--- src/rtl/bt_stream_packetiser.sv ---
// bt_stream_packetiser
//   Snapshots NUM_CH status words of DATA_W bits and streams them to the HC-05
//   as a framed, checksummed packet over an 8N1 UART line:
//     A5, CNT, { id, data MSB..LSB } per enabled channel, CHK (XOR after A5).
//   Single-shot on `start`, or repeating with a GAP_CYCLES pause while `cont`.
// Ports
//   clock, resetn        : clock and asynchronous active-low reset
//   bt_state             : HC-05 STATE pin, 1 = link up
//   start, cont          : one-packet request / continuous-mode enable
//   ch_mask, ch_data     : per-channel enable and packed channel words
//   fpga_txd             : UART TX to HC-05 RXD, idles high
//   busy, done, abort    : in-flight flag, completion pulse, abandon pulse
//   pkt_count            : completed packet counter, wraps at 16 bits
module bt_stream_packetiser #(
  parameter int NUM_CH       = 10,
  parameter int DATA_W       = 16,
  parameter int CLKS_PER_BIT = 104,
  parameter int GAP_CYCLES   = 1000
) (
  input  logic                     clock,
  input  logic                     resetn,
  input  logic                     bt_state,
  input  logic                     start,
  input  logic                     cont,
  input  logic [NUM_CH-1:0]        ch_mask,
  input  logic [NUM_CH*DATA_W-1:0] ch_data,
  output logic                     fpga_txd,
  output logic                     busy,
  output logic                     done,
  output logic                     abort,
  output logic [15:0]              pkt_count
);

  localparam int NB    = DATA_W / 8;
  localparam int CH_W  = $clog2(NUM_CH + 1);
  localparam int SEL_W = (NB > 1) ? $clog2(NB) : 1;
  localparam int BC_W  = $clog2(CLKS_PER_BIT);
  localparam logic [CH_W-1:0] NO_CH = CH_W'(NUM_CH);

  typedef enum logic [2:0] {IDLE, LATCH, HDR, CNT, CHID, DATA, CHK, GAP} pkt_state_t;
  typedef enum logic [1:0] {TIDLE, START, BITS, STOP} tx_state_t;

  pkt_state_t               pstate, nxt_state;
  tx_state_t                tstate;
  logic [NUM_CH-1:0]        snap_mask;
  logic [NUM_CH*DATA_W-1:0] snap_data;
  logic [7:0]               cnt_byte, chk, tx_shift, nxt_byte, mask_pop;
  logic [CH_W-1:0]          ch_idx, nxt_ch, first_ch, next_ch;
  logic [SEL_W-1:0]         sel, nxt_sel;
  logic [BC_W-1:0]          bit_cnt;
  logic [2:0]               bit_idx;
  logic [31:0]              gap_cnt;
  logic                     link_lost;
  logic                     bit_end, byte_end, launch;

  function automatic logic [7:0] pick_byte(input logic [NUM_CH*DATA_W-1:0] d,
                                           input int ch, input int s);
    return d[ch*DATA_W + (NB-1-s)*8 +: 8];
  endfunction

  assign bit_end  = (bit_cnt == BC_W'(CLKS_PER_BIT - 1));
  assign byte_end = (tstate == STOP) && bit_end;
  // The header is the only byte launched from an idle transmitter; every later
  // byte is launched on the stop-bit edge of the previous one, so no line gaps.
  assign launch   = byte_end || ((pstate == HDR) && (tstate == TIDLE));

  // NOTE: every signal written in a combinational block gets a default first,
  // otherwise paths that skip an assignment infer a latch.
  always_comb begin
    mask_pop = '0;
    for (int i = 0; i < NUM_CH; i++) mask_pop = mask_pop + 8'(ch_mask[i]);
  end

  // Lowest enabled channel overall, and lowest enabled channel above ch_idx.
  always_comb begin
    first_ch = NO_CH;
    next_ch  = NO_CH;
    for (int i = NUM_CH - 1; i >= 0; i--) begin
      if (snap_mask[i]) begin
        first_ch = CH_W'(i);
        if (i > int'(ch_idx)) next_ch = CH_W'(i);
      end
    end
  end

  // Which byte follows the one currently on the line.
  always_comb begin
    nxt_state = pstate;
    nxt_byte  = 8'hA5;
    nxt_ch    = ch_idx;
    nxt_sel   = sel;
    case (pstate)
      HDR: begin
        if (tstate != TIDLE) begin
          nxt_state = CNT;
          nxt_byte  = cnt_byte;
        end
      end
      CNT: begin
        if (first_ch != NO_CH) begin
          nxt_state = CHID;
          nxt_ch    = first_ch;
          nxt_byte  = 8'(first_ch);
        end else begin
          nxt_state = CHK;
          nxt_byte  = chk;
        end
      end
      CHID: begin
        nxt_state = DATA;
        nxt_sel   = '0;
        nxt_byte  = pick_byte(snap_data, int'(ch_idx), 0);
      end
      DATA: begin
        if (int'(sel) != NB - 1) begin
          nxt_sel  = sel + 1'b1;
          nxt_byte = pick_byte(snap_data, int'(ch_idx), int'(sel) + 1);
        end else if (next_ch != NO_CH) begin
          nxt_state = CHID;
          nxt_ch    = next_ch;
          nxt_byte  = 8'(next_ch);
        end else begin
          nxt_state = CHK;
          nxt_byte  = chk;
        end
      end
      default: ;
    endcase
  end

  // NOTE: sequential state uses non-blocking assignments only, so every flop
  // samples pre-edge values regardless of statement order. Within this block a
  // later assignment overrides the byte engine's default step.
  always_ff @(posedge clock or negedge resetn) begin
    if (!resetn) begin
      pstate    <= IDLE;
      tstate    <= TIDLE;
      fpga_txd  <= 1'b1;
      busy      <= 1'b0;
      done      <= 1'b0;
      abort     <= 1'b0;
      pkt_count <= '0;
      // NOTE: the snapshot is a plain register bank, not a RAM, so it is reset
      // with everything else and never feeds X toward the line.
      snap_mask <= '0;
      snap_data <= '0;
      cnt_byte  <= '0;
      chk       <= '0;
      tx_shift  <= '0;
      ch_idx    <= '0;
      sel       <= '0;
      bit_cnt   <= '0;
      bit_idx   <= '0;
      gap_cnt   <= '0;
      link_lost <= 1'b0;
    end else begin
      done  <= 1'b0;
      abort <= 1'b0;

      // Byte engine: start bit, 8 data bits LSB first, stop bit.
      case (tstate)
        START: begin
          if (bit_end) begin
            tstate   <= BITS;
            bit_cnt  <= '0;
            bit_idx  <= '0;
            fpga_txd <= tx_shift[0];
          end else bit_cnt <= bit_cnt + 1'b1;
        end
        BITS: begin
          if (bit_end) begin
            bit_cnt <= '0;
            if (bit_idx == 3'd7) begin
              tstate   <= STOP;
              fpga_txd <= 1'b1;
            end else begin
              bit_idx  <= bit_idx + 3'd1;
              tx_shift <= tx_shift >> 1;
              fpga_txd <= tx_shift[1];
            end
          end else bit_cnt <= bit_cnt + 1'b1;
        end
        STOP: begin
          if (bit_end) begin
            tstate  <= TIDLE;
            bit_cnt <= '0;
          end else bit_cnt <= bit_cnt + 1'b1;
        end
        default: ;
      endcase

      // Packet sequencer.
      case (pstate)
        IDLE: begin
          if ((start || cont) && bt_state) begin
            pstate <= LATCH;
            busy   <= 1'b1;
          end
        end
        LATCH: begin
          snap_mask <= ch_mask;
          snap_data <= ch_data;
          cnt_byte  <= mask_pop;
          chk       <= '0;
          ch_idx    <= '0;
          sel       <= '0;
          link_lost <= 1'b0;
          pstate    <= HDR;
        end
        HDR, CNT, CHID, DATA, CHK: begin
          // A link drop is remembered so the abort happens even if the pin
          // bounces back before the current byte ends.
          if (!bt_state) link_lost <= 1'b1;
          if (byte_end && (link_lost || !bt_state)) begin
            pstate <= IDLE;
            busy   <= 1'b0;
            abort  <= 1'b1;
          end else if (byte_end && (pstate == CHK)) begin
            done      <= 1'b1;
            pkt_count <= pkt_count + 16'd1;
            if (cont) begin
              pstate  <= GAP;
              gap_cnt <= '0;
            end else begin
              pstate <= IDLE;
              busy   <= 1'b0;
            end
          end else if (launch) begin
            pstate   <= nxt_state;
            ch_idx   <= nxt_ch;
            sel      <= nxt_sel;
            tx_shift <= nxt_byte;
            tstate   <= START;
            bit_cnt  <= '0;
            fpga_txd <= 1'b0;
            if (nxt_state inside {CNT, CHID, DATA}) chk <= chk ^ nxt_byte;
          end
        end
        GAP: begin
          // GAP_CYCLES cycles here plus LATCH and the header launch put the
          // next start bit GAP_CYCLES+2 cycles after done.
          if (gap_cnt + 32'd1 >= 32'(GAP_CYCLES)) begin
            if (cont && bt_state) pstate <= LATCH;
            else begin
              pstate <= IDLE;
              busy   <= 1'b0;
            end
          end else gap_cnt <= gap_cnt + 32'd1;
        end
        default: pstate <= IDLE;
      endcase
    end
  end

endmodule

--- config.mk ---
export PLATFORM = ihp-sg13g2
export DESIGN_NAME = bt_stream_packetiser
export DESIGN_NICKNAME = d
export VERILOG_FILES = /design/src/rtl/bt_stream_packetiser.sv
export SDC_FILE = /design/constraint.sdc
export NUM_CORES = 1
export LEC_CHECK = 0
export BUFFER_PORTS_ARGS = -buffer_cell sg13g2_buf_2
export CORE_ASPECT_RATIO = 0.6
export CORE_UTILIZATION = 30
export CTS_CLUSTER_DIAMETER = 120
export DETAILED_ROUTE_END_ITERATION = 8
export HOLD_SLACK_MARGIN = 0.15
export PLACE_DENSITY = 0.47
export SYNTH_ARGS = -nofsm -noshare
export SYNTH_HDL_FRONTEND = slang
export SYNTH_SLANG_ARGS = --single-unit
--- constraint.sdc ---
create_clock -name clock -period 2.4 [get_ports clock]
set_clock_uncertainty 0.15 [all_clocks]
set_input_delay 0 -clock clock [delete_from_list [all_inputs] [get_ports clock]]
set_output_delay 0 -clock clock [all_outputs]
set_load 0.02 [all_outputs]
# Word-level counts from Yosys, hierarchy flattened
# Cells that the tools add are included.
op_classes:
  addsub: 18
  order_cmp: 10
  eq_ne: 39
  n_shift: 2
  n_mux: 118
  bitwise: 2
  n_reduce_logical: 29
op_table:
  columns: ["operator", "count"]
  rows:
  - ["$shiftx 160x10->8", 2]
  - ["$mux 32", 4]
  - ["$mux 4", 31]
  - ["$mux 8", 15]
  - ["$pmux 32 s2", 1]
  - ["$mux 7", 6]
  - ["$mux 3", 11]
  - ["$add 32x1->32 const B", 1]
  - ["$ge 32x10->1 const B", 1]
  - ["$pmux 8 s4", 1]
  - ["$ne 2x2->1 const B", 14]
  - ["$mux 2", 13]
  - ["$mux 1", 24]
  - ["$pmux 3 s4", 2]
  - ["$eq 3x3->1 const B", 7]
  - ["$ne 3x3->1 const B", 7]
  - ["$add 16x1->16 const B", 1]
  - ["$add 8x1->8", 2]
  - ["$gt 3x4->1 const A", 4]
  - ["$pmux 4 s2", 2]
  - ["$pmux 8 s2", 1]
  - ["$reduce_and 5->1", 3]
  - ["$ne 4x4->1 const B", 3]
  - ["$add 9x6->10", 1]
  - ["41 further kinds", 61]
word_totals:
  regBits: 267
  inputBits: 175
  out_inout_bits: 20
  wordCells: 236

# Depth between registers and ports, before layout
# Gate-level depths: netlist of run 1.
depth:
  word_depth: 30
  ltp_mapped: 13
  mapped_depth_nobuf: 8

# Least setup slack after synthesis of run 1
# No wires, ideal clock.
synth_timing:
  path_type: "flip-flop to flip-flop"
  start: "reg ch_idx[0]"
  end: "reg chk[7]"
  setup_time_ps: 116
  arrival_time_ps: 1688
  required_time_ps: 2134
  setup_slack_ps: 446
  stages_incl_launch_ff: 10
  n_path_buf: 3
  period_less_slack_ps: 1954
  path_cell_list: "dfrbpq_1 -> buf_2 -> buf_2 -> buf_1 -> mux4_1 -> mux4_1 -> a221oi_1 -> a21o_1 -> a22oi_1 -> inv_1"
synth_between:
  elab_chain_cells: 29
  word_cells_on_any_way: 50
  classes_between: "add/sub (2); order compare (9); eq/ne (5); shift (2); mux (29); bitwise (1); reduce/logical (2)"
synth_lines:
  columns: ["item", "line_no", "source"]
  rows:
  - ["start, declared", "48", "logic [CH_W-1:0] ch_idx, nxt_ch, first_ch, next_ch;"]
  - ["start signal, assigned", "230", "ch_idx <= nxt_ch;"]
  - ["$gt 4x4->1", "81", "if (i > int'(ch_idx)) next_ch = CH_W'(i);"]
  - ["$mux 2", "81", null]
  - ["$mux 2", "79", "if (snap_mask[i]) begin"]
  - ["$mux 4", "81", null]
  - ["$mux 4", "79", null]
  - ["$mux 4", "81", null]
  - ["$mux 4", "79", null]
  - ["$mux 4", "81", null]
  - ["[... 13 more ...]", null, null]
  - ["$mux 8", "115", "if (int'(sel) != NB - 1) begin"]
  - ["$pmux 8 s4", "92", "case (pstate)"]
  - ["$xor 8x8->8", "236", "if (nxt_state inside {CNT, CHID, DATA}) chk <= chk ^ nxt_byte;"]
  - ["$mux 8", "236", null]
  - ["$mux 8", "228", "end else if (launch) begin"]
  - ["$mux 8", "218", "end else if (byte_end && (pstate == CHK)) begin"]
  - ["$mux 8", "214", "if (byte_end && (link_lost || !bt_state)) begin"]
  - ["$pmux 8 s2", "193", "case (pstate)"]
  - ["end signal, assigned", "236", null]
  - ["end, declared", "47", "logic [7:0] cnt_byte, chk, tx_shift, nxt_byte, mask_pop;"]
# Parallel ways exist; a longest one is shown, timed or not. The select of a mux whose other input is x is not followed.
# A chain may end at the register's enable or synchronous reset.

# Worst setup path after layout of run 1
layout_timing:
  start: "reg gap_cnt[0]"
  end: "reg gap_cnt[2]"
layout_between:
  elab_chain_cells: 4
  word_cells_on_any_way: 6
  classes_between: "add/sub (1); order compare (1); eq/ne (1); mux (2); reduce/logical (1)"
layout_lines:
  columns: ["item", "line_no", "source"]
  rows:
  - ["start, declared", "52", "logic [31:0] gap_cnt;"]
  - ["start signal, assigned", "248", "end else gap_cnt <= gap_cnt + 32'd1;"]
  - ["$add 32x1->32 *", "242, 248", null]
  - ["$ge 32x10->1", "242", "if (gap_cnt + 32'd1 >= 32'(GAP_CYCLES)) begin"]
  - ["$ne 2x2->1 (no line)", null, null]
  - ["$reduce_and 5->1 (no line)", null, null]
# Every way passes the cells marked *; elsewhere a longest branch is shown, timed or not. The select of a mux whose other input is x is not followed.

==> results of run 1 <==
[through the flow]
stage | hold slack [ns] | power, W | instance area, um2 | utilization | cells
2_1_floorplan | -0.0544 | 0.0128 | 25200 | - | 1221
3_3_place_gp | 0.0306 | 0.0146 | 27400 | 0.329 | 1477
3_5_place_dp | 0.0420 | 0.0146 | 27400 | 0.329 | 1477
4_1_cts | -0.252 | 0.0193 | 34700 | 0.416 | 1833
5_1_grt | 0.150 | 0.0201 | 35200 | 0.422 | 1864
6_report | 0.133 | 0.0193 | 35200 | 0.422 | 1864
[cell usage after synthesis (11+ instances only)]
| library cell | instances |
|---|---|
| a21o_1 | 20 |
| a21oi_1 | 49 |
| a221oi_1 | 17 |
| a22oi_1 | 24 |
| and2_1 | 38 |
| and3_1 | 13 |
| buf_1 | 82 |
| buf_2 | 15 |
| dfrbpq_1 | 263 |
| inv_1 | 31 |
| mux2_1 | 190 |
| mux4_1 | 60 |
| nand2_1 | 82 |
| nand2b_1 | 16 |
| nand3_1 | 24 |
| nand3b_1 | 14 |
| nand4_1 | 17 |
| nor2_1 | 56 |
| nor2b_1 | 14 |
| nor3_1 | 20 |
| nor4_1 | 23 |
| o21ai_1 | 87 |
| or2_1 | 11 |
| xnor2_1 | 24 |
| xor2_1 | 11 |
[layout make-up]
| class | instances | area (um2) |
|---|---|---|
| multi-input combinational | 828 | 11400 |
| timing repair buffer | 692 | 8490 |
| inverter | 31 | 169 |
| sequential | 263 | 12900 |
| clock inverter | 1 | 5.44 |
| clock buffer | 49 | 2220 |
| fill | 4869 | 48200 |
[power groups by stage]
stage / Clock, W / Sequential [W] / Combinational [W]
floorplan: 0 / 0.00860 / 0.00419
global placement: 0 / 0.00914 / 0.00545
detailed placement: 0 / 0.00911 / 0.00545
CTS: 0.00444 / 0.00907 / 0.00576
global route: 0.00461 / 0.00922 / 0.00629
finish: 0.00441 / 0.00904 / 0.00581
[how the worst max path moves through the flow]
stage,start,end,slack (ns),depth (start not counted)
4_1_cts,gap_cnt[0]$_DFFE_PN0P_,gap_cnt[6]$_DFFE_PN0P_,0.19,9
5_1_grt,gap_cnt[0]$_DFFE_PN0P_,gap_cnt[4]$_DFFE_PN0P_,0.01,9
3_3_place_gp,gap_cnt[0]$_DFFE_PN0P_,gap_cnt[2]$_DFFE_PN0P_,0.26,9
2_1_floorplan,ch_idx[0]$_DFFE_PN0P_,chk[7]$_DFFE_PN0P_,0.45,9
3_5_place_dp,gap_cnt[0]$_DFFE_PN0P_,gap_cnt[6]$_DFFE_PN0P_,0.23,9
6_report,gap_cnt[0]$_DFFE_PN0P_,gap_cnt[2]$_DFFE_PN0P_,0.19,9
[logic make-up after synthesis]
| logic type | share of synthesized area |
|---|---|
| AO/OA/AOI/OAI | 0.0791 |
| AND/OR/NAND/NOR | 0.126 |
| multiplexers | 0.227 |
| flip-flops | 0.511 |
| buffers and inverters | 0.0368 |
| XOR/XNOR | 0.0201 |
[worst max-delay path: cells and delay by family, from the launching register on]
kind                   cells  cell delay, ns
AND/OR/NAND/NOR            5            1.04
AO/OA/AOI/OAI              2            0.27
buffers and inverters      2            0.38
flip-flops                 1            0.23
[flip-flops by register name, summed over array words and instances, names as in the netlist, 4 cells and up]
name	cells
cnt_byte	4
bit_cnt	7
pkt_count	16
tx_shift	8
gap_cnt	32
snap_mask	10
ch_idx	4
chk	8
snap_data	160
[timing repair]
action,in CTS,in global routing
hold buffers,306,31
endpoints found under the hold margin,232,55
endpoints found under the setup margin,0,0
[per-layer routing]
metal,track usage,share of wire,up-vias
Metal1,-,-,5994
Metal2,0.170,0.51,5402
Metal3,0.137,0.47,185
Metal4,0.00105,0.017,12
Metal5,0.000418,0.0033,-
==> impl_metrics.yaml, run 1 <==
clocking:
  cts_buffer_depth: 3
  cts_resized: 0
  cts_tree: "built"
  cts_made_buffers: 42
  postCtsSetupBuffers: 0
  clock_latency_ns: 0.28
  clock-sinks: 263
  clkTransAtPathRegs_ns: 0.02
  htree_levels: 3
  clock_tree.root_cell: "buf_16"
yosys:
  synth_warnings: 1
  yosys.area.top_type: "dfrbpq_1"
  ys_ff_latch: 263
  yosysTopAreaCellShare: 0.511
  synth_area_leaders: "dfrbpq_1 51%, mux2_1 14%, mux4_1 9.1%, o21ai_1 3.1%, buf_1 2.4%"
  synth_cells: 1221
  synth_cell_types: 31
  ys.flop_type: "dfrbpq_1"
  syn_area_per_cell_um2: 20.7
  synth_area_mm2: 0.0252
  synthesis.nets: 1396
  ys_seq_area_frac: 0.511
power_and_ir_drop:
  pwr-share-comb: 0.302
  switching_share: 0.252
  ir_drop_v: 0.00610
  p_switching_w: 0.00485
  clkPwrFrac: 0.229
  powerDensity_mw_per_mm2: 548
  p_leak_nw: 3330
  internal_power_w: 0.0144
  p_seq_frac: 0.469
placement:
  post-dp-hpwl_um: 49100
  place_congestion: 0.527
  io_buffer_count: 194
  post-place-ws_ns: 0.232
floorplan:
  fp.coreArea_mm2: 0.0834
  num_rows: 59
  ios: 195
  die_h_um: 260
  tap_cells: 0
  die_x_um: 409
  initial_core_util: 0.302
  die-area_mm2: 0.106
setup_path:
  cp_cell_sequence: "and3_1 > and3_1 > nand3b_1 > or4_1 > a221oi_1 > buf_1 > buf_1 > nand3_1 > o21ai_1"
  max_stage_delay_ns: 0.26
  startpoint_type: "flip-flop"
  worstRegToRegCells: 9
  required_ns: 2.38
  r2r-end: "gap_cnt[2]$_DFFE_PN0P_"
  crit_path_max_fanout: 8
  cp.arrival_ns: 2.19
  r2r-start: "gap_cnt[0]$_DFFE_PN0P_"
  slowest_stage: "or4_1"
  timing_worst_setup_path_type: "reg -> reg"
  crit_path_end_kind: "flip-flop"
  regToRegSetupSlack_ns: 0.19
drt:
  wl_per_cell_um: 34.4
  antenna_left: 0
  drc: 0
  routed_via_density: 6.22
  routed-wl-metal4_um: 1090
  wl_metal3_um: 30400
  wirelength_um: 64100
  wl_metal2_um: 32400
  first_iter_violations: 506
  drt_pass1_iterations: 4
  dr_total_vias: 11593
min_path:
  hold_path_end: "gap_cnt[31]$_DFFE_PN0P_"
  hold_path_depth: 1
  hold_path_class: "reg -> reg"
  worstHoldStart: "gap_cnt[31]$_DFFE_PN0P_"
layout:
  area_delta_synth_final_pct: 39.5
  final_cell_mix: "337 x dlygate4sd3_1, 263 x dfrbpq_1, 208 x buf_2, 190 x mux2_1, 144 x buf_1"
  final_nets: 2033
  mostFrequentLayoutCell: "dlygate4sd3_1"
  num_antenna_cells: 0
  drive_gt1_frac: 0.142
timing:
  slew_violations: 0
  period_needed_ns: 2.21
  drv_fanout: 0
  worst_pin_slew_ns: 0.551
  max_freq_mhz: 452
  hold_viol_final: 0
  rsz0062_at_grt: "false"
  setup_tns_ns: 0
  slew_headroom: 0.780
  period_share: 0.921
  setup_viol: 0
  fin_ws_ns: 0.189
outcome:
  status: "complete, no violations"
global_routing:
  grt_pass1_vias: 12623
  grt_pass1_wl_um: 94300
  grt_use_total: 0.0766
  grt-ovfl-total: 0
  grt_max_degree: 9
  antenna_found_initial: 0
run:
  cap_viol_max_count: 0
Note: power is estimated with default switching activity, not from simulation.
==> inputs of run 2 (changes only) <==
Settings changed: CAP_MARGIN set to 20, GPL_ROUTABILITY_DRIVEN set to 0.
Clock period 2.4 ns to 2.34 ns, I/O delays scaled along.
==> run 2 against run 1 <==
Net effect: combinational power rose by 3%; sequential power up 2.7%; global-route usage about the same; clock power grew 4%; cell area increased by 0.66%; sequential cell count stayed put; clock-buffer cell count is 1 higher; cell count is 0.91% higher; wire length about the same; utilization rose by 0.28 points; critical path type unchanged; highest routed layer unchanged.
==> impl_metrics.yaml, run 2 (synthesis gave the netlist of run 1 again) <==
power_and_ir_drop:
  pwr-share-comb: 0.303
  p_seq_frac: 0.467
  internal_power_w: 0.0149
  clkPwrFrac: 0.231
  switching_share: 0.252
  ir_drop_v: 0.0142
  p_leak_nw: 3330
  p_switching_w: 0.00500
  powerDensity_mw_per_mm2: 561
clocking:
  cts_made_buffers: 43
  clock_latency_ns: 0.27
  cts_resized: 0
  clock_tree.root_cell: "buf_16"
  cts_tree: "built"
  cts_buffer_depth: 3
  htree_levels: 3
  clkTransAtPathRegs_ns: 0.03
  clock-sinks: 263
setup_path:
  timing_worst_setup_path_type: "reg -> reg"
  worstRegToRegCells: 9
  cp.arrival_ns: 2.16
  cp_cell_sequence: "and3_1 > and3_1 > nand3b_1 > or4_1 > a221oi_1 > buf_1 > buf_1 > nand3_1 > o21ai_1"
  crit_path_max_fanout: 8
  max_stage_delay_ns: 0.24
  cp_num_buf_inv: 2
  worst-path-stages: 9
  slowest_stage: "and3_1"
  required_ns: 2.33
  startpoint_type: "flip-flop"
  crit_family: "simple AND/OR/NAND/NOR gates"
  crit_path_end_kind: "flip-flop"
drt:
  wirelength_um: 64100
  drc: 0
  first_iter_violations: 543
  dr_total_vias: 11507
  wl_per_cell_um: 34.1
  drt_pass1_iterations: 5
  routed_via_density: 6.12
  antenna_left: 0
floorplan:
  die-area_mm2: 0.106
  fp.coreArea_mm2: 0.0834
  tap_cells: 0
  ios: 195
  initial_core_util: 0.302
  num_rows: 59
  die_x_um: 409
  die_h_um: 260
min_path:
  hold_path_depth: 1
  hold_path_class: "reg -> reg"
global_routing:
  grt-ovfl-total: 0
  grt_pass1_wl_um: 94900
  grt_use_total: 0.0768
  antenna_found_initial: 0
  grt_pass1_vias: 12696
  grt_max_degree: 9
layout:
  final_cell_mix: "340 x dlygate4sd3_1, 263 x dfrbpq_1, 205 x buf_2, 190 x mux2_1, 155 x buf_1"
  drive_gt1_frac: 0.142
  area_delta_synth_final_pct: 40.4
  mostFrequentLayoutCell: "dlygate4sd3_1"
  multi_input_area_mm2: 0.0114
  largest_reg_flops: 160
  final_nets: 2049
  fillers: 4805
  regArea_mm2: 0.0129
  largest_registers: "snap_data: 160 flops, gap_cnt: 32 flops, pkt_count: 16 flops"
  num_antenna_cells: 0
  regMostFlops: "snap_data"
timing:
  max_freq_mhz: 460
  worst_pin_slew_ns: 0.507
  hold_viol_final: 0
  whs_ns: 0.134
  slew_violations: 0
  setup_tns_ns: 0
  rsz0062_at_grt: "false"
  setup_viol: 0
  drv_fanout: 0
  slew_headroom: 0.798
  period_needed_ns: 2.18
  period_share: 0.930
placement:
  io_buffer_count: 194
  post-dp-hpwl_um: 48800
run:
  cap_viol_max_count: 0
outcome:
  status: "complete, no violations"
-- run 2: repair_timing --
item,CTS,global route
setup buffers,0,0
endpoints found under the hold margin,233,55
hold buffers,310,30
-- run 2: area by class of cell --
| cell class | instances | area share |
|---|---|---|
| sequential | 263 | 0.364 |
| clock buffer | 50 | 0.0641 |
| clock inverter | 2 | 0.000359 |
| inverter | 31 | 0.00477 |
| timing repair buffer | 707 | 0.245 |
| multi-input combinational | 828 | 0.322 |
-- run 2: through the flow --
| step | instances | util | area, um2 | power, W | setup slack (ns) |
|---|---|---|---|---|---|
| 2_1_floorplan | 1221 | - | 25200 | 0.0131 | 0.386 |
| 3_3_place_gp | 1489 | 0.331 | 27600 | 0.0150 | 0.234 |
| 3_5_place_dp | 1489 | 0.331 | 27600 | 0.0150 | 0.208 |
| 4_1_cts | 1851 | 0.419 | 34900 | 0.0199 | 0.163 |
| 5_1_grt | 1881 | 0.425 | 35400 | 0.0207 | 0.00753 |
| 6_report | 1881 | 0.425 | 35400 | 0.0199 | 0.164 |
-- run 2: metal layers --
layer	up-vias	global-route usage	routed length (um)
Metal5	-	0	4
Metal4	2	0	567
Metal3	99	0.137	30600
Metal2	5369	0.172	32900
Metal1	6037	-	-
-- run 2: worst paths after layout --
kind	start	end	slack [ns]
max	gap_cnt[0]$_DFFE_PN0P_	gap_cnt[2]$_DFFE_PN0P_	0.16
min	gap_cnt[26]$_DFFE_PN0P_	gap_cnt[26]$_DFFE_PN0P_	0.13
max reg2reg	gap_cnt[0]$_DFFE_PN0P_	gap_cnt[2]$_DFFE_PN0P_	0.16
min reg2reg	gap_cnt[26]$_DFFE_PN0P_	gap_cnt[26]$_DFFE_PN0P_	0.13
max in group asynchronous	resetn	snap_data[99]$_DFFE_PN0P_	0.97
min in group asynchronous	resetn	snap_data[127]$_DFFE_PN0P_	0.30
-- run 2: power groups by stage --
stage | clock network [W] | registers, W | logic [W]
2_1_floorplan | 0 | 0.00882 | 0.00430
3_3_place_gp | 0 | 0.00936 | 0.00564
3_5_place_dp | 0 | 0.00933 | 0.00562
4_1_cts | 0.00462 | 0.00930 | 0.00596
5_1_grt | 0.00480 | 0.00944 | 0.00649
6_report | 0.00458 | 0.00928 | 0.00601
